==> config.mk <==
export PLATFORM = asap7
export DESIGN_NAME = dvg_frame_sequencer_flat
export DESIGN_NICKNAME = d
export VERILOG_FILES = /design/src/rtl/dvg_frame_sequencer_pkg.sv /design/src/rtl/dvg_frame_sequencer_if.sv /design/src/rtl/dvg_frame_sequencer_frame_divider.sv /design/src/rtl/dvg_frame_sequencer.sv /design/src/flat_wrapper.sv
export SDC_FILE = /design/constraint.sdc
export NUM_CORES = 1
export LEC_CHECK = 0
export ABC_AREA = 0
export BUFFER_PORTS_ARGS = -buffer_cell BUFx2_ASAP7_75t_R
export CORE_MARGIN = 1.5
export CORE_UTILIZATION = 60
export CORNER = WC
export DETAILED_ROUTE_END_ITERATION = 7
export PLACE_DENSITY = 0.83
export SETUP_SLACK_MARGIN = 10.0
export SYNTH_ARGS = -nofsm -noshare
export SYNTH_HDL_FRONTEND = slang
export SYNTH_SLANG_ARGS = --single-unit
==> constraint.sdc <==
# times in ps, capacitances in fF
create_clock -name clk -period 720 [get_ports clk]
set_clock_uncertainty 5 [all_clocks]
set_input_delay 108 -clock clk [delete_from_list [all_inputs] [get_ports clk]]
set_output_delay 108 -clock clk [all_outputs]
set_load 5 [all_outputs]
==> src/rtl/dvg_frame_sequencer_pkg.sv <==
// Shared definitions for the DVG frame sequencer: FSM state encoding and
// the default frame / watchdog timing used by the top level and sub-modules.
package dvg_frame_sequencer_pkg;

  // 1.5 MHz state clock divided down to a 60 Hz frame rate
  localparam int FRAME_DIV_DEFAULT   = 25000;
  // Longest time a vector program may run before it is forcibly aborted
  localparam int WDOG_CYCLES_DEFAULT = 20000;
  // Counter width; must hold FRAME_DIV-1 and WDOG_CYCLES-1
  localparam int CTR_W_DEFAULT       = 16;

  typedef enum logic [2:0] {
    ST_IDLE  = 3'd0,
    ST_START = 3'd1,
    ST_DRAW  = 3'd2,
    ST_DONE  = 3'd3,
    ST_ABORT = 3'd4
  } state_t;

endpackage

==> src/rtl/dvg_frame_sequencer_if.sv <==
// Control/status bundle between the host/power-on logic and the frame
// sequencer. The master side drives the requests, the slave side is the
// sequencer itself.
interface dvg_frame_sequencer_if;
  import dvg_frame_sequencer_pkg::*;

  logic enable;
  logic halt_in;
  logic host_swap_req;
  logic clear_status;

  logic dmago;
  logic dvg_abort;
  logic draw_bank;
  logic host_bank;
  logic host_swap_ack;
  logic busy;
  logic frame_tick;
  logic overrun;
  logic timeout;

  modport master (
    output enable, halt_in, host_swap_req, clear_status,
    input  dmago, dvg_abort, draw_bank, host_bank, host_swap_ack,
           busy, frame_tick, overrun, timeout
  );

  modport slave (
    input  enable, halt_in, host_swap_req, clear_status,
    output dmago, dvg_abort, draw_bank, host_bank, host_swap_ack,
           busy, frame_tick, overrun, timeout
  );

endinterface

==> src/rtl/dvg_frame_sequencer_frame_divider.sv <==
// Free-running modulo-FRAME_DIV counter. frame_tick is a registered
// one-cycle pulse in the cycle after the counter holds FRAME_DIV-1, so the
// first tick arrives FRAME_DIV cycles after reset is released.
module dvg_frame_sequencer_frame_divider
  import dvg_frame_sequencer_pkg::*;
#(
  parameter int FRAME_DIV = FRAME_DIV_DEFAULT,
  parameter int CTR_W     = CTR_W_DEFAULT
) (
  input  logic clk,
  input  logic reset,
  output logic frame_tick
);

  localparam logic [CTR_W-1:0] LAST = CTR_W'(FRAME_DIV - 1);

  logic [CTR_W-1:0] count;

  // Count 0..FRAME_DIV-1 and flag the wrap one cycle later
  always_ff @(posedge clk) begin
    if (reset) begin
      count      <= '0;
      frame_tick <= 1'b0;
    end else begin
      frame_tick <= (count == LAST);
      if (count == LAST) begin
        count <= '0;
      end else begin
        count <= count + CTR_W'(1);
      end
    end
  end

endmodule

==> src/rtl/dvg_frame_sequencer.sv <==
// Frame-level controller for the vector generator. Starts the vector program
// once per frame, waits for HALT or a watchdog expiry, and owns the
// double-buffered vector RAM bank select, swapping banks only between frames.
module dvg_frame_sequencer
  import dvg_frame_sequencer_pkg::*;
#(
  parameter int FRAME_DIV   = FRAME_DIV_DEFAULT,
  parameter int WDOG_CYCLES = WDOG_CYCLES_DEFAULT,
  parameter int CTR_W       = CTR_W_DEFAULT
) (
  input logic                  clk,
  input logic                  reset,
  dvg_frame_sequencer_if.slave bus
);

  localparam logic [CTR_W-1:0] WDOG_LAST = CTR_W'(WDOG_CYCLES - 1);

  state_t           state;
  state_t           next_state;
  logic [CTR_W-1:0] wdog;
  logic             frame_tick;
  logic             draw_bank;
  logic             swap_pending;
  logic             swap_ack;
  logic             overrun;
  logic             timeout;
  logic             dmago;
  logic             dvg_abort;
  logic             busy;
  logic             swap_now;

  dvg_frame_sequencer_frame_divider #(
    .FRAME_DIV (FRAME_DIV),
    .CTR_W     (CTR_W)
  ) u_frame_divider (
    .clk        (clk),
    .reset      (reset),
    .frame_tick (frame_tick)
  );

  // State register; reset abandons any frame in progress without an abort pulse
  always_ff @(posedge clk) begin
    if (reset) begin
      state <= ST_IDLE;
    end else begin
      state <= next_state;
    end
  end

  // Next-state and Moore outputs decoded from the current state
  always_comb begin
    next_state = state;
    dmago      = 1'b0;
    dvg_abort  = 1'b0;
    busy       = 1'b0;
    case (state)
      ST_IDLE: begin
        if (frame_tick && bus.enable) begin
          next_state = ST_START;
        end
      end
      ST_START: begin
        dmago      = 1'b1;
        busy       = 1'b1;
        next_state = ST_DRAW;
      end
      ST_DRAW: begin
        busy = 1'b1;
        if (bus.halt_in) begin
          next_state = ST_DONE;
        end else if (wdog == WDOG_LAST) begin
          next_state = ST_ABORT;
        end
      end
      ST_ABORT: begin
        dvg_abort  = 1'b1;
        next_state = ST_IDLE;
      end
      ST_DONE: begin
        next_state = ST_IDLE;
      end
      default: begin
        next_state = ST_IDLE;
      end
    endcase
  end

  // Watchdog counts DRAW cycles; START rearms it for the new frame
  always_ff @(posedge clk) begin
    if (reset) begin
      wdog <= '0;
    end else if (state == ST_START) begin
      wdog <= '0;
    end else if (state == ST_DRAW) begin
      wdog <= wdog + CTR_W'(1);
    end
  end

  // A swap is taken only at a clean frame end, never after an abort
  assign swap_now = (state == ST_DONE) && (swap_pending || bus.host_swap_req);

  // Bank select and swap bookkeeping; repeated requests collapse into one swap
  always_ff @(posedge clk) begin
    if (reset) begin
      draw_bank    <= 1'b0;
      swap_pending <= 1'b0;
      swap_ack     <= 1'b0;
    end else begin
      swap_ack <= 1'b0;
      if (swap_now) begin
        draw_bank    <= ~draw_bank;
        swap_pending <= 1'b0;
        swap_ack     <= 1'b1;
      end else if (bus.host_swap_req) begin
        swap_pending <= 1'b1;
      end
    end
  end

  // Sticky error flags; a new error in the same cycle as clear_status wins
  always_ff @(posedge clk) begin
    if (reset) begin
      overrun <= 1'b0;
      timeout <= 1'b0;
    end else begin
      if (frame_tick && busy) begin
        overrun <= 1'b1;
      end else if (bus.clear_status) begin
        overrun <= 1'b0;
      end
      if (state == ST_ABORT) begin
        timeout <= 1'b1;
      end else if (bus.clear_status) begin
        timeout <= 1'b0;
      end
    end
  end

  assign bus.dmago         = dmago;
  assign bus.dvg_abort     = dvg_abort;
  assign bus.busy          = busy;
  assign bus.frame_tick    = frame_tick;
  assign bus.draw_bank     = draw_bank;
  assign bus.host_bank     = ~draw_bank;
  assign bus.host_swap_ack = swap_ack;
  assign bus.overrun       = overrun;
  assign bus.timeout       = timeout;

endmodule

==> src/flat_wrapper.sv <==
// flat-port wrapper written by rule: the top's interface ports become plain ports
module dvg_frame_sequencer_flat import dvg_frame_sequencer_pkg::*;
#(
  parameter int FRAME_DIV   = FRAME_DIV_DEFAULT,
  parameter int WDOG_CYCLES = WDOG_CYCLES_DEFAULT,
  parameter int CTR_W       = CTR_W_DEFAULT
)
  (clk, reset, bus_enable, bus_halt_in, bus_host_swap_req, bus_clear_status, bus_dmago, bus_dvg_abort, bus_draw_bank, bus_host_bank, bus_host_swap_ack, bus_busy, bus_frame_tick, bus_overrun, bus_timeout);
  dvg_frame_sequencer_if bus_i ();
  input logic clk;
  input logic reset;
  input wire logic [$bits(bus_i.enable)-1:0] bus_enable;
  input wire logic [$bits(bus_i.halt_in)-1:0] bus_halt_in;
  input wire logic [$bits(bus_i.host_swap_req)-1:0] bus_host_swap_req;
  input wire logic [$bits(bus_i.clear_status)-1:0] bus_clear_status;
  output wire logic [$bits(bus_i.dmago)-1:0] bus_dmago;
  output wire logic [$bits(bus_i.dvg_abort)-1:0] bus_dvg_abort;
  output wire logic [$bits(bus_i.draw_bank)-1:0] bus_draw_bank;
  output wire logic [$bits(bus_i.host_bank)-1:0] bus_host_bank;
  output wire logic [$bits(bus_i.host_swap_ack)-1:0] bus_host_swap_ack;
  output wire logic [$bits(bus_i.busy)-1:0] bus_busy;
  output wire logic [$bits(bus_i.frame_tick)-1:0] bus_frame_tick;
  output wire logic [$bits(bus_i.overrun)-1:0] bus_overrun;
  output wire logic [$bits(bus_i.timeout)-1:0] bus_timeout;
  assign bus_i.enable = bus_enable;
  assign bus_i.halt_in = bus_halt_in;
  assign bus_i.host_swap_req = bus_host_swap_req;
  assign bus_i.clear_status = bus_clear_status;
  assign bus_dmago = bus_i.dmago;
  assign bus_dvg_abort = bus_i.dvg_abort;
  assign bus_draw_bank = bus_i.draw_bank;
  assign bus_host_bank = bus_i.host_bank;
  assign bus_host_swap_ack = bus_i.host_swap_ack;
  assign bus_busy = bus_i.busy;
  assign bus_frame_tick = bus_i.frame_tick;
  assign bus_overrun = bus_i.overrun;
  assign bus_timeout = bus_i.timeout;
  dvg_frame_sequencer #(.FRAME_DIV(FRAME_DIV), .WDOG_CYCLES(WDOG_CYCLES), .CTR_W(CTR_W)) u_core (.clk(clk), .reset(reset), .bus(bus_i));
endmodule
### Yosys cells after proc, flatten, opt, wreduce, memory -nomap -nowiden

Index checks and enable logic that the tools add are counted.

| storage, ports and cells | value |
|---|---|
| flip-flop bits (word level) | 41 |
| output and inout port bits | 9 |
| bits of input ports | 6 |
| word-level logic and storage cells | 43 |

| operators by class | value |
|---|---|
| $add $sub $neg | 2 |
| eq/ne operators | 8 |
| multiplexer cells | 11 |
| bitwise operators | 1 |
| reductions and logical operators | 12 |

Operators with widths:

| operator | count |
|---|---|
| $add 16x1->16 const B | 2 |
| $eq 16x15->1 const B | 2 |
| $mux 3 | 3 |
| $pmux 3 s3 | 1 |
| $reduce_or 2->1 | 4 |
| $mux 1 | 7 |
| $eq 3x2->1 const B | 2 |
| $reduce_bool 2->1 | 2 |
| $eq 3x1->1 const B | 1 |
| $eq 3x3->1 const B | 1 |
| $logic_and 1x1->1 | 3 |
| $logic_not 3->1 | 1 |
| $ne 3x2->1 const B | 1 |
| $ne 2x1->1 const B | 1 |
| $reduce_and 2->1 | 1 |
| $logic_or 1x1->1 | 1 |
| $not 1->1 | 1 |

### Depth between registers and ports, before layout

Gate-level depths: netlist of the first run.

| logic depth | value |
|---|---|
| depth after elaboration | 5 |
| mapped depth | 6 |
| depth with buffers taken out | 4 |

### Hierarchy

From an unflattened synthesis of the first run, not the netlist that was laid out.

| unflattened totals | value |
|---|---|
| cells, all modules | 219 |
| area, all modules | 29.058 um2 |

By module, submodules not included:

| module | cells an instance | seq. area each (um2) | area each (um2) | times used |
|---|---|---|---|---|
| dvg_frame_sequencer | 136 | 6.998 | 17.729 | 1 |
| dvg_frame_sequencer_frame_divider | 83 | 4.957 | 11.329 | 1 |

### Worst setup path after synthesis of the first run

OpenSTA, ideal clock, no wires.

| timing path | value |
|---|---|
| kind | register -> register |
| start point | register u_core.u_frame_divider.count[3] |
| end point | register u_core.u_frame_divider.count[14] |
| period minus slack after synthesis | 388.7 ps |
| stages on the path, launching flop included | 7 |
| buffers on the path | 2 |
| arrival time | 356.2 ps |
| required time | 687.4 ps |
| library setup time | 27.6 ps |
| slack | 331.3 ps |
| cells stage by stage | DFFHQNx1 OR5x1 OR2x2 BUFx3 OAI21x1 OA211x2 BUFx2 |

| on the way | value |
|---|---|
| word-level cells in the longest chain between the ends | 2 |
| elaborated cells between the ends (all ways) | 3 |
| those cells by class | add/sub (1); eq/ne (1); reduce/logical (1) |

RTL lines:

| item | line | source |
|---|---|---|
| from (decl) | dvg_frame_sequencer_frame_divider.sv:17 | `logic [CTR_W-1:0] count;` |
| from (signal assigned) | dvg_frame_sequencer_frame_divider.sv:29 | `count <= count + CTR_W'(1);` |
| branches (longest 2 deep; another with $add 16x1->16) | - |  |

Parallel ways; which one is timed is not known.
A chain may end at the register's enable or synchronous reset.

### Worst setup path in the final report of the first run

| timing path | value |
|---|---|
| start point | register u_core.state[1] |
| end point | output port bus_busy |

| on the way | value |
|---|---|
| word-level cells in the longest chain between the ends | 3 |
| elaborated cells between the ends (all ways) | 4 |
| those cells by class | eq/ne (2); mux (1); reduce/logical (1) |

RTL lines:

| item | line | source |
|---|---|---|
| from (decl) | dvg_frame_sequencer.sv:18 | `state_t state;` |
| from (signal assigned) | dvg_frame_sequencer.sv:46 | `state <= next_state;` |
| $eq 3x2->1 or $eq 3x1->1 (tied branches) | dvg_frame_sequencer.sv:56 | `case (state)` |
| $reduce_or 2->1 (no line) * | - |  |
| $mux 1 * | dvg_frame_sequencer.sv:56 |  |
| to (decl) | flat_wrapper.sv:21 | `output wire logic [$bits(bus_i.busy)-1:0] bus_busy;` |

Every way passes the cells marked *; elsewhere a longest branch is shown, timed or not.

==> metrics.sh, run 1 <==
LARGEST_STAGE_DELAY_WORST_PATH_PS=143
DIE_AREA_UM2=100.6
OUTCOME='finished, final reports clean'
YOSYS-TOP-CELLS-AREA='DFFHQNx1_ASAP7_75t_R, AND3x1_ASAP7_75t_R, OR3x1_ASAP7_75t_R'
DRIVE_GT1_SHARE_PCT=27.23
CLOCK_SINKS=41
MIN_PATH_TYPE='in -> reg'
PLACED_AREA_UM2=31.11
ROUTE.DETAILED.DRC=0
WORST_IR_DROP_VDD_uV=577.1
TIMING.HOLD.WS_PS=39.65
IOPINCOUNT=15
POST_PLACE_CELLS=278
GRT_PASS1_VIAS=1723
WORST-ENDPOINT-REQUIRED_PS=607
CRITICAL_PATH_START_TYPE='flip-flop'
AREA_DELTA_SYNTH_FINAL_PCT=7.028
NETLIST.AREA_LEADER.SHARE_PCT=40.29
SLEW_HEADROOM_PCT=57.27
FINISH.NET_COUNT=241
STORAGE_ELEMENT_AREA_UM2=11.96
REPORT.FINAL.SETUP_VIOL=0
YOSYS.CELL_TYPES.COUNT=29
FIRSTDRTPASSITERS=2
CRIT_FANOUT=13
WARNINGS_FROM_YOSYS=1
CLOCK_TREE.ROOT_CELL='BUFx2_ASAP7_75t_R'
TRACK_USAGE_PCT=5.429
CTS_HOLD_BUFFERS=0
CTS_TREE='built'
SYNTH_NETS=231
BUFFER_PORTS.INSERTED=14
GRT.OVERFLOW.TOTAL=0
MAXCAPVIOLATIONS=0
MAPPEDNETLISTAREA_UM2=29.67
FINAL.FILL_COUNT=255
PLACE_WORST_SETUP_SLACK_PS=262.6
HOLD_VIOL_FINAL=0
TIMING.FINAL.MAX_SLEW_VIOLATIONS=0
RSZ0062_AT_GRT='no'
CLOCK_TREE.HTREE_LEVEL_COUNT=2
CRITICAL_PATH_ARRIVAL_PS=445
MOSTFREQUENTLAYOUTCELL='DFFHQNx1_ASAP7_75t_R'
CTS_RESIZED=0
FINALCRITICALPERIOD_PS=557.8
CLOCK_LATENCY_PS=79
GRT_MAX_DEGREE=18
SYN_AREA_PER_CELL_UM2=0.1319
MULTIINPUTGATEAREA_UM2=15.67
POWER_PER_CELL_AREA_nW_PER_UM2=2632
POST_DP_HPWL_UM=321.7
INITIAL_CORE_UTIL_PCT=62.61
DETAIL_ROUTE.ITER0.VIOLATIONS=10
CRITICAL_PATH.REG2REG.ENDPOINT='u_core.wdog[10]'
SYNTH_SEQ_AREA_SHARE_PCT=40.29
DETAILROUTE.VIA_COUNT=1982
POWER.TOTAL_mW=0.08357
CORE_REGION_AREA_UM2=47.39
CORE_UTILIZATION_OF_THE_FINISHED_LAYOUT_PCT=67.02
DIODES=0
SYNTHCELLS=225
CTS_BUFFERS=5
CLOCK_TREE.BUFFER_DEPTH=2
DRT_WL_TOTAL_UM=430
SETUP_SLACK_OF_THE_WORST_REGISTER_TO_REGISTER_PATH_PS=265
POWER.LEAKAGE_nW=394.0
PATH_CELLS='INVx1 -> AND2x2 -> OR2x2 -> BUFx2'
CRIT_TYPE='reg -> out'
ROUTEDWLPERCELL_UM=1.509
POST-ROUTE-WORST-SETUP-SLACK_PS=162.2
DESIGN_AREA_FINAL_UM2=31.76
STD_CELL_ROWS=25
CP-ENDPOINT='bus_busy'
POST_LAYOUT_NONFILLER_INSTANCES=285
WORSTSETUPSTARTPOINT='u_core.state[1]'
GRT_FIRST_PASS_WIRELENGTH_UM=718
POST-SYNTH-TOP-AREA-CELL='DFFHQNx1_ASAP7_75t_R'
SYNTHFLOPTYPE='DFFHQNx1_ASAP7_75t_R'
R2R_START='u_core.state[1]'
CRIT_END_ELEMENT='output port'
NUMBER_OF_REGISTER_BITS_INFERRED_BY_SYNTHESIS=41
DIE_X_UM=10.03
TIMING_WORST_SLEW_PIN_VALUE_PS=136.7
DRTANTENNAVIOLNETS=0
LAYOUT.CELLS.MOST_COMMON_LIST='DFFHQNx1_ASAP7_75t_R, AND3x1_ASAP7_75t_R, INVx1_ASAP7_75t_R'
TOTALNEGATIVESETUPSLACK_PS=0
FINAL_MIN_PERIOD_OVER_CLOCK_PERIOD_PCT=77.48
CRITICAL_PATH.SLOWEST_CELL='DFFHQNx1_ASAP7_75t_R'
PLACE.GP.CONGESTION=0.5260
R2R.WORST_PATH.CELLS=4
VIAS_PER_CELL=6.954
DIEHEIGHT_UM=10.03
SHARE_OF_ASYNC_SETTABLE_OR_ASYNC_RESETTABLE_FLOPS_AFTER_SYNTHESIS_PCT=0
FMAXACHIEVABLE_GHz=1.793
CTS_SETUP_BUFFERS=0
PATH_CLK_SLEW_PS=56
-- cells in the mapped netlist (all sizes together) (6+ instances only) --
cell type   n
OR2         8
BUF        11
AND5        6
AND3       25
INV        23
DFFHQN     41
OR4        11
OAI21       9
AND2       10
OR3        18
NAND2      12
OA21        8
OA211       6
-- routing by layer --
layer	GRT usage, %	up-vias	wire length [um]
M1	-	815	-
M2	12.45	1044	175
M3	10.08	110	205
M4	1.825	13	37
M5	2.141	0	11
M6	0	0	0
M7	0	-	0
-- state kept, by name (all words and copies together) (netlist names) --
register / flops
u_core.bus.overrun: 1
u_core.swap_pending: 1
u_core.bus.draw_bank: 1
u_core.u_frame_divider.count: 16
u_core.u_frame_divider.frame_tick: 1
u_core.bus.host_swap_ack: 1
u_core.bus.timeout: 1
u_core.wdog: 16
u_core.state: 3
-- logic make-up after synthesis --
logic type	count (synthesis)	synth area share, %
xor gates and xnor gates	6	3.243
buffers and inverters	34	6.880
DFF	41	40.29
and+or+nand+nor	108	34.94
AOI/OAI and AO/OA	36	14.64
-- worst max-delay path: cells and delay by family, from the launching register on --
kind	cells	cell delay, ps
simple gates	2	97
buf+inv	2	124
flops	1	143
-- layout make-up --
cell class	instances	share of cell area, %
multi-input cells	150	49.36
flip-flops and latches	41	37.65
well taps	50	4.591
repair buffers	14	3.214
inverters	23	3.168
clock buffers	6	1.791
clock inverters	1	0.2296
-- where the power goes --
| group | internal (mW) | switching (mW) | total (mW) | leakage [nW] |
|---|---|---|---|---|
| combinational | 0.00122 | 0.00151 | 0.00301 | 280 |
| sequential | 0.0531 | 0.000380 | 0.0536 | 104 |
| clock | 0.0106 | 0.0163 | 0.0270 | 10.0 |
| total | 0.0650 | 0.0182 | 0.0836 | 394 |
-- worst min path at each step --
stage                                          startpoint                         endpoint  slack, ps  cells after the start
after floorplan           u_core.u_frame_divider.count[2]  u_core.u_frame_divider.count[2]         90                      2
after global placement    u_core.u_frame_divider.count[2]  u_core.u_frame_divider.count[2]         93                      2
after detailed placement  u_core.u_frame_divider.count[2]  u_core.u_frame_divider.count[2]         94                      2
after CTS                                           reset              u_core.swap_pending         38                      2
after global routing                                reset              u_core.swap_pending         33                      2
final                                               reset              u_core.swap_pending         40                      2
(Power assumes the default switching activity.)
==> run 2, diff against run 1 <==
--- a/config.mk
+++ b/config.mk
@@ -5,13 +5,13 @@
 export SDC_FILE = /design/constraint.sdc
 export NUM_CORES = 1
 export LEC_CHECK = 0
-export ABC_AREA = 0
+export ABC_AREA = 1
 export BUFFER_PORTS_ARGS = -buffer_cell BUFx2_ASAP7_75t_R
 export CORE_MARGIN = 1.5
-export CORE_UTILIZATION = 60
+export CORE_UTILIZATION = 55
 export CORNER = WC
 export DETAILED_ROUTE_END_ITERATION = 7
-export PLACE_DENSITY = 0.83
+export PLACE_DENSITY = 0.8
 export SETUP_SLACK_MARGIN = 10.0
 export SYNTH_ARGS = -nofsm -noshare
 export SYNTH_HDL_FRONTEND = slang
==> constraint.sdc (replaced) <==
# times in ps, capacitances in fF
create_clock -name clk -period 479 [get_ports clk]
set_clock_uncertainty 5 [all_clocks]
set_input_delay 71.85 -clock clk [delete_from_list [all_inputs] [get_ports clk]]
set_output_delay 71.85 -clock clk [all_outputs]
set_load 5 [all_outputs]
==> run 2 against run 1 <==
Against the previous run:
- sequential cell count stayed put
- combinational power rose to 13 times the previous value
- synthesized cell count up 15%
- total power up 120%
- final cell count up 19%
- clock-buffer cell count increased by 1
- sequential share of layout area down 5.1 points
- register-to-register slack lost 190 ps
- clock power rose by 100%
==> metrics.sh, run 2 <==
OUTCOME='finished, final reports clean'
FINALCRITICALPERIOD_PS=443.9
MOST_PREVALENT_STANDARD_CELL_ON_THE_CRITICAL_PATH='NAND2x1_ASAP7_75t_R'
SLEW_HEADROOM_PCT=51.27  # -6.0 points
CRIT_END_ELEMENT='output port'
FINAL.FILL_COUNT=319  # +25%
DIE_X_UM=10.77  # +7.3%
CLOCK_TREE.HTREE_LEVEL_COUNT=2  # unchanged
MULTIINPUTGATEAREA_UM2=18.85  # +20%
TOTALNEGATIVESETUPSLACK_PS=0  # unchanged
MIN_PATH_TYPE='in -> reg'
GRT.OVERFLOW.TOTAL=0  # unchanged
DESIGN_AREA_FINAL_UM2=36.79  # +16%
PLACE.GP.CONGESTION=0.5321  # +1.2%
POWER.TOTAL_mW=0.1835  # +120%
ROUTEDWLPERCELL_UM=1.388  # -8.0%
SYNTH_SEQ_AREA_SHARE_PCT=36.03  # -4.3 points
SETUP_SLACK_OF_THE_WORST_REGISTER_TO_REGISTER_PATH_PS=73  # -192 ps
CRIT_TYPE='reg -> out'
GLOBAL_ROUTE.USAGE.M2_PCT=13.30  # +0.85 points
SYNTHCELLS=259  # +15%
NETLIST.AREA_LEADER.SHARE_PCT=36.03  # -4.3 points
GRT_PASS1_VIAS=1840  # +6.8%
WARNINGS_FROM_YOSYS=1  # unchanged
BIGGESTREGSBYFLOPS='u_core.u_frame_divider.count (16), u_core.wdog (16), u_core.state (3)'
SYNTH.MOST_COMMON_CELL='DFFHQNx1_ASAP7_75t_R'
CLOCK_LATENCY_PS=80  # about the same
CRIT_FANOUT=4  # -9
POST-ROUTE-WORST-SETUP-SLACK_PS=35.15  # -127.0 ps
DIODES=0  # unchanged
DRTANTENNAVIOLNETS=0  # unchanged
TIMING.HOLD.WS_PS=20.05  # -19.60 ps
LARGEST_STAGE_DELAY_WORST_PATH_PS=113  # -31 ps
STD_CELL_ROWS=28  # +12%
YOSYS.CELL_TYPES.COUNT=30  # +3.4%
REPORT.FINAL.SETUP_VIOL=0  # unchanged
CLOCK_TREE.BUFFER_DEPTH=2  # unchanged
AREA_DELTA_SYNTH_FINAL_PCT=10.85
GRT_USE_M4_PCT=1.747  # -0.078 points
TIMING.FINAL.MAX_SLEW_VIOLATIONS=0  # unchanged
MAXCAPVIOLATIONS=0  # unchanged
CLOCK_TREE.ROOT_CELL='BUFx2_ASAP7_75t_R'
WHS_PATH_DEPTH=2  # unchanged
POST-SYNTH-TOP-AREA-CELL='DFFHQNx1_ASAP7_75t_R'
WORSTHOLDENDPOINT='u_core.state[1]'
DETAIL_ROUTE.ITER0.VIOLATIONS=43  # +33
SYNTHFLOPTYPE='DFFHQNx1_ASAP7_75t_R'
FINISH.NET_COUNT=287  # +19%
IOPINCOUNT=15  # unchanged
NUMBER_OF_REGISTER_BITS_INFERRED_BY_SYNTHESIS=41  # unchanged
MAPPEDNETLISTAREA_UM2=33.18  # +12%
POWER.LEAKAGE_nW=426.8  # +8.3%
INITIAL_CORE_UTIL_PCT=56.84  # -5.8 points
CTS_TREE='built'
PATH_CLK_SLEW_PS=58  # +2 ps
FINAL_MIN_PERIOD_OVER_CLOCK_PERIOD_PCT=92.66
CRITICAL_PATH.REG2REG.ENDPOINT='u_core.wdog[8]'
CTS_RESIZED=0  # unchanged
GRT_MAX_DEGREE=14  # -4
CRITICAL_PATH_START_TYPE='flip-flop'
VIAS_PER_CELL=5.929  # -15%
ROUTE.DETAILED.DRC=0  # unchanged
POST_DP_HPWL_UM=372  # +16%
WORST_IR_DROP_VDD_uV=1665  # +190%
GRT_FIRST_PASS_WIRELENGTH_UM=803  # +12%
CLOCK_SINKS=41  # unchanged
FIRSTDRTPASSITERS=2  # unchanged
LAYOUT.CELLS.MOST_COMMON_LIST='DFFHQNx1_ASAP7_75t_R, INVx1_ASAP7_75t_R, NOR2x1_ASAP7_75t_R'
STORAGE_ELEMENT_AREA_UM2=11.96  # unchanged
POWER_PER_CELL_AREA_nW_PER_UM2=4988  # +90%
SYN_AREA_PER_CELL_UM2=0.1281  # -2.8%
PLACED_AREA_UM2=35.63  # +15%
YOSYS-TOP-CELLS-AREA='DFFHQNx1_ASAP7_75t_R, NOR2x1_ASAP7_75t_R, NAND2x1_ASAP7_75t_R'
R2R.WORST_PATH.CELLS=5  # +1
WORST-ENDPOINT-REQUIRED_PS=402  # -205 ps
DETAILROUTE.VIA_COUNT=2004  # +1.1%
PLACE_WORST_SETUP_SLACK_PS=84.91  # -177.7 ps
DRIVE_GT1_SHARE_PCT=24.47  # -2.8 points
PATH_CELLS='NAND2x1 -> NOR2x2 -> INVx1 -> NAND2x1 -> BUFx2'
WORST_HOLD_STARTPOINT='reset'
CRITICAL_PATH_ARRIVAL_PS=367  # -78 ps
SYNTH_NETS=265  # +15%
CORE_REGION_AREA_UM2=58.38  # +23%
TRACK_USAGE_PCT=5.423  # -0.0059 points
DIEHEIGHT_UM=10.77  # +7.3%
GRT_UTIL_M3_PCT=10.05  # -0.032 points
POST_LAYOUT_NONFILLER_INSTANCES=338  # +19%
SHARE_OF_ASYNC_SETTABLE_OR_ASYNC_RESETTABLE_FLOPS_AFTER_SYNTHESIS_PCT=0  # unchanged
MOSTFREQUENTLAYOUTCELL='DFFHQNx1_ASAP7_75t_R'
CTS_BUFFERS=5  # unchanged
DRT_WL_TOTAL_UM=469  # +9.1%
CORE_UTILIZATION_OF_THE_FINISHED_LAYOUT_PCT=63.01  # -4.0 points
TIMING_WORST_SLEW_PIN_VALUE_PS=155.9  # +19.19 ps
HOLD_VIOL_FINAL=0  # unchanged
CRITICAL_PATH.SLOWEST_CELL='DFFHQNx1_ASAP7_75t_R'
RSZ0062_AT_GRT='no'
R2R_START='u_core.state[0]'
DIE_AREA_UM2=115.9  # +15%
BUFFER_PORTS.INSERTED=14  # unchanged
NETLIST_TOP_CELLS_COUNT='DFFHQNx1_ASAP7_75t_R, INVx1_ASAP7_75t_R, NOR2x1_ASAP7_75t_R, NAND2x1_ASAP7_75t_R, AND3x1_ASAP7_75t_R'
FMAXACHIEVABLE_GHz=2.253
GRT.BUSIEST_LAYER='M2'
WORSTSETUPSTARTPOINT='u_core.state[1]'
POST_PLACE_CELLS=328  # +18%
-- run 2: cell types whose count changed in the layout (fill, tap and decap cells not counted), moves of 6 or more --
cell	change
OR3x1_ASAP7_75t_R	-11
AND3x1_ASAP7_75t_R	-7
NOR2x1_ASAP7_75t_R	+31
OR4x1_ASAP7_75t_R	-11
AOI21x1_ASAP7_75t_R	+10
NAND2x1_ASAP7_75t_R	+13
AND5x1_ASAP7_75t_R	-6
OA21x2_ASAP7_75t_R	-6
NOR2x2_ASAP7_75t_R	+10
INVx1_ASAP7_75t_R	+17
-- run 2: cell type report --
type                       count  area share [%]
clock buffer                   7           2.497
clock inverter                 1          0.1982
inverter                      43           5.311
multi-input combinational    172           51.25
sequential                    41           32.50
tap                           56           4.439
timing repair buffer          18           3.805
-- run 2: worst max-delay path: cells and delay by family (launching register included) --
| kind | cells | cell delay [ps] |
|---|---|---|
| AND/OR/NAND/NOR | 3 | 102 |
| buffers and inverters | 2 | 71 |
| flip-flops | 1 | 113 |
-- run 2: kinds of logic (layout without fill, tap and decap cells) --
logic type	count (synthesis)	after routing	synth area share, %
AO/OA/AOI/OAI	37	37	12.65
XOR/XNOR	10	10	4.833
AND/OR/NAND/NOR	125	125	39.32
flip-flops	41	41	36.03
buffers and inverters	46	69	7.162
-- run 2: repair_timing --
item                       CTS  global route
setup buffers                0             2
setup endpoints to repair    0             1
hold buffers                 0             0
-- run 2: how the worst max path moves through the flow --
stage	depth (start not counted)	endpoint
6_report	5	bus_busy
5_1_grt	5	bus_busy
4_1_cts	5	bus_busy
3_5_place_dp	6	u_core.wdog[8]
3_3_place_gp	6	u_core.wdog[8]
2_1_floorplan	5	u_core.wdog[8]
-- run 2: power breakdown --
part / total (mW) / internal [mW] / switching (mW)
sequential: 0.0893 / 0.0852 / 0.00396
combinational: 0.0398 / 0.0132 / 0.0263
clock: 0.0544 / 0.0284 / 0.0260
-- run 2: layer usage --
metal  vias up  wire length, um
M1         859                -
M2        1069              214
M6           0                0
M4           6               40
M3          70              208
M5           0                6
M7           -                0
==> run 3, diff against run 2 <==
--- a/config.mk
+++ b/config.mk
@@ -8,10 +8,10 @@
 export ABC_AREA = 1
 export BUFFER_PORTS_ARGS = -buffer_cell BUFx2_ASAP7_75t_R
 export CORE_MARGIN = 1.5
-export CORE_UTILIZATION = 55
+export CORE_UTILIZATION = 60
 export CORNER = WC
 export DETAILED_ROUTE_END_ITERATION = 7
-export PLACE_DENSITY = 0.8
+export PLACE_DENSITY = 0.83
 export SETUP_SLACK_MARGIN = 10.0
 export SYNTH_ARGS = -nofsm -noshare
 export SYNTH_HDL_FRONTEND = slang
==> constraint.sdc (replaced) <==
# times in ps, capacitances in fF
create_clock -name clk -period 440 [get_ports clk]
set_clock_uncertainty 5 [all_clocks]
set_input_delay 66 -clock clk [delete_from_list [all_inputs] [get_ports clk]]
set_output_delay 66 -clock clk [all_outputs]
set_load 5 [all_outputs]
==> run 3 against run 2 <==
Against the previous run:
- utilization up 5.0 points
- total power increased by 0.79%
- via count grew 0.95%
- sequential power up 7.4%
- worst hold slack got worse by 6.1 ps
- sequential share of layout area grew 0.090 points
- clock power is 26% lower
- register-to-register slack worse by 17 ps
- worst setup slack better by 0.95 ps
- largest cell class unchanged
- largest power group unchanged
==> metrics.sh, run 3 (synthesis gave the netlist of run 2 again) <==
OUTCOME='finished, final reports clean'
LAYOUT.CELLS.MOST_COMMON_LIST='DFFHQNx1_ASAP7_75t_R, INVx1_ASAP7_75t_R, NOR2x1_ASAP7_75t_R'
GRT.OVERFLOW.TOTAL=0  # unchanged
CTS_BUFFERS=5  # unchanged
SETUP_SLACK_OF_THE_WORST_REGISTER_TO_REGISTER_PATH_PS=56  # -17 ps
TRACK_USAGE_PCT=5.503  # +0.080 points
WHS_PATH_DEPTH=3  # +1
DRIVE_GT1_SHARE_PCT=25.26  # +0.80 points
WORST-ENDPOINT-REQUIRED_PS=369  # -33 ps
DIODES=0  # unchanged
ROUTEDWLPERCELL_UM=1.336  # -3.7%
DESIGN_AREA_FINAL_UM2=36.68  # -0.28%
CLOCK_SINKS=41  # unchanged
VIAS_PER_CELL=5.968  # +0.65%
CLOCK_TREE.ROOT_CELL='BUFx2_ASAP7_75t_R'
HOLD_VIOL_FINAL=0  # unchanged
FIRSTDRTPASSITERS=2  # unchanged
FINISH.NET_COUNT=291  # +1.4%
SLEW_HEADROOM_PCT=60.57  # +9.3 points
WORST_IR_DROP_VDD_uV=1198  # -28%
CORE_REGION_AREA_UM2=53.93  # -7.6%
POWER.LEAKAGE_nW=428.3  # +0.35%
WORSTHOLDENDPOINT='u_core.state[1]'
CRIT_FANOUT=3  # -1
INITIAL_CORE_UTIL_PCT=61.53  # +4.7 points
TIMING.FINAL.MAX_SLEW_VIOLATIONS=0  # unchanged
POWER.CLOCK.FRACTION_PCT=21.8  # -7.9 points
DIE_X_UM=10.44  # -3.1%
R2R.WORST_PATH.CELLS=7  # +2
DETAIL_ROUTE.ITER0.VIOLATIONS=47  # +9.3%
CLOCK_LATENCY_PS=80  # about the same
FMAXACHIEVABLE_GHz=2.476
CRITICAL_PATH.SLOWEST_CELL='DFFHQNx1_ASAP7_75t_R'
GRT_FIRST_PASS_WIRELENGTH_UM=801  # -0.25%
POWER_PER_CELL_AREA_nW_PER_UM2=5042  # +1.1%
MIN_PATH_TYPE='in -> reg'
PLACED_AREA_UM2=35.52  # -0.33%
TIMING.HOLD.WS_PS=13.91  # -6.145 ps
CTS_RESIZED=0  # unchanged
CLOCK_TREE.BUFFER_DEPTH=2  # unchanged
CRITICAL_PATH_ARRIVAL_PS=333  # -34 ps
POWER.TOTAL_mW=0.1849  # +0.79%
MULTIINPUTGATEAREA_UM2=18.85  # unchanged
CTS_HOLD_BUFFERS=0  # unchanged
DIEHEIGHT_UM=10.44  # -3.1%
FINAL_MIN_PERIOD_OVER_CLOCK_PERIOD_PCT=91.80
DRTANTENNAVIOLNETS=0  # unchanged
PATH_CLK_SLEW_PS=54  # -3 ps
COMB_POWER_SHARE_PCT=26.3  # +4.6 points
BIGGESTREGSBYFLOPS='u_core.u_frame_divider.count (16), u_core.wdog (16), u_core.state (3)'
FINAL.FILL_COUNT=256  # -20%
LARGEST_STAGE_DELAY_WORST_PATH_PS=104  # -9 ps
RSZ0062_AT_GRT='no'
BUFFER_PORTS.INSERTED=14  # unchanged
TIMING_WORST_SLEW_PIN_VALUE_PS=126.2  # -29.76 ps
DRT_WL_TOTAL_UM=453  # -3.4%
R2R_START='u_core.state[2]'
DIE_AREA_UM2=108.9  # -6.1%
CRITICAL_PATH.REG2REG.ENDPOINT='u_core.wdog[8]'
POST_DP_HPWL_UM=359.8  # -3.3%
AREA_DELTA_SYNTH_FINAL_PCT=10.55
SWITCHINGPOWER_mW=0.05974  # +6.1%
MAXCAPVIOLATIONS=0  # unchanged
POST_PLACE_CELLS=326  # -0.61%
INTERNAL_POWER_mW=0.1248  # -1.6%
CTS_TREE='built'
CRIT_END_ELEMENT='output port'
SEQ_POWER_SHARE_PCT=51.9  # +3.3 points
ROUTE.DETAILED.DRC=0  # unchanged
FINALCRITICALPERIOD_PS=403.9
CRITICAL_PATH_START_TYPE='flip-flop'
PLACE.GP.CONGESTION=0.5304  # -0.32%
TOTALNEGATIVESETUPSLACK_PS=0  # unchanged
POWER.SHARE.SWITCHING_PCT=32.30  # +1.6 points
MOSTFREQUENTLAYOUTCELL='DFFHQNx1_ASAP7_75t_R'
WORST_HOLD_STARTPOINT='bus_halt_in'
POST_LAYOUT_NONFILLER_INSTANCES=339  # +0.30%
CLOCK_TREE.HTREE_LEVEL_COUNT=2  # unchanged
CRIT_TYPE='reg -> out'
GRT_PASS1_VIAS=1886  # +2.5%
STD_CELL_ROWS=27  # -3.6%
IOPINCOUNT=15  # unchanged
GRT_MAX_DEGREE=17  # +3
REPORT.FINAL.SETUP_VIOL=0  # unchanged
STORAGE_ELEMENT_AREA_UM2=11.96  # unchanged
DETAILROUTE.VIA_COUNT=2023  # +0.95%
PATH_CELLS='NAND2x1 -> NOR2x2 -> BUFx3 -> BUFx2'
==> run 3: changes by cell type in the layout (fill, tap and decap cells not counted) <==
cell	before	now
BUFx3_ASAP7_75t_R	1	3
INVx3_ASAP7_75t_R	3	2
BUFx24_ASAP7_75t_R	1	0
BUFx2_ASAP7_75t_R	21	23
BUFx6f_ASAP7_75t_R	1	2
==> run 3: worst max path at each step <==
stage / to / slack, ps / cells past startpoint / startpoint
detailed placement: u_core.wdog[8] / 50 / 5 / u_core.state[0]
global route: bus_busy / 20 / 5 / u_core.state[1]
finish: bus_dmago / 36 / 4 / u_core.state[1]
CTS: bus_busy / 10 / 3 / u_core.state[0]
floorplan: u_core.wdog[8] / 70 / 5 / u_core.state[0]
global placement: u_core.wdog[8] / 58 / 5 / u_core.state[0]
==> run 3: final cells by class <==
type | instances | area share, %
clock buffers | 7 | 1.510
multi-input cells | 172 | 51.39
flip-flops and latches | 41 | 32.59
repair buffers | 22 | 4.889
well taps | 54 | 4.293
inverters | 43 | 5.326
==> run 3: timing repair <==
item	CTS	global route
endpoints found under the setup margin	1	1
pin swaps	0	3
setup buffers	2	4
==> run 3: metrics by stage <==
step,setup WS [ps],utilization (%)
6_report,36.10,68.02
5_1_grt,20.19,68.02
4_1_cts,10.13,67.18
3_5_place_dp,49.92,65.86
3_3_place_gp,57.50,65.86
2_1_floorplan,70.15,-
==> run 3: power by group through the flow <==
| stage | clock network, mW | logic [mW] | registers, mW |
|---|---|---|---|
| final | 0.0403 | 0.0487 | 0.0959 |
| after global routing | 0.0432 | 0.0509 | 0.0964 |
| after CTS | 0.0407 | 0.0439 | 0.0967 |
| after detailed placement | 0 | 0.0419 | 0.101 |
| after global placement | 0 | 0.0413 | 0.101 |
| after floorplan | 0 | 0.0358 | 0.101 |
==> run 3: metal layers <==
metal  part of all wire, %  GRT usage (%)  up-vias  routed length [um]
M7                       0              0        -                   0
M6                       0              0        0                   0
M5                     1.3          1.444        0                   6
M4                     6.8          1.984       12                  31
M3                      50          11.02       81                 226
M2                      41          12.19     1064                 187
M1                       -              -      866                   -
==> run 3: critical path: cells and delay by family (launching register included) <==
family	cells	cell delay [ps]
buffers and inverters	2	80
flip-flops	1	104
AND/OR/NAND/NOR	2	69
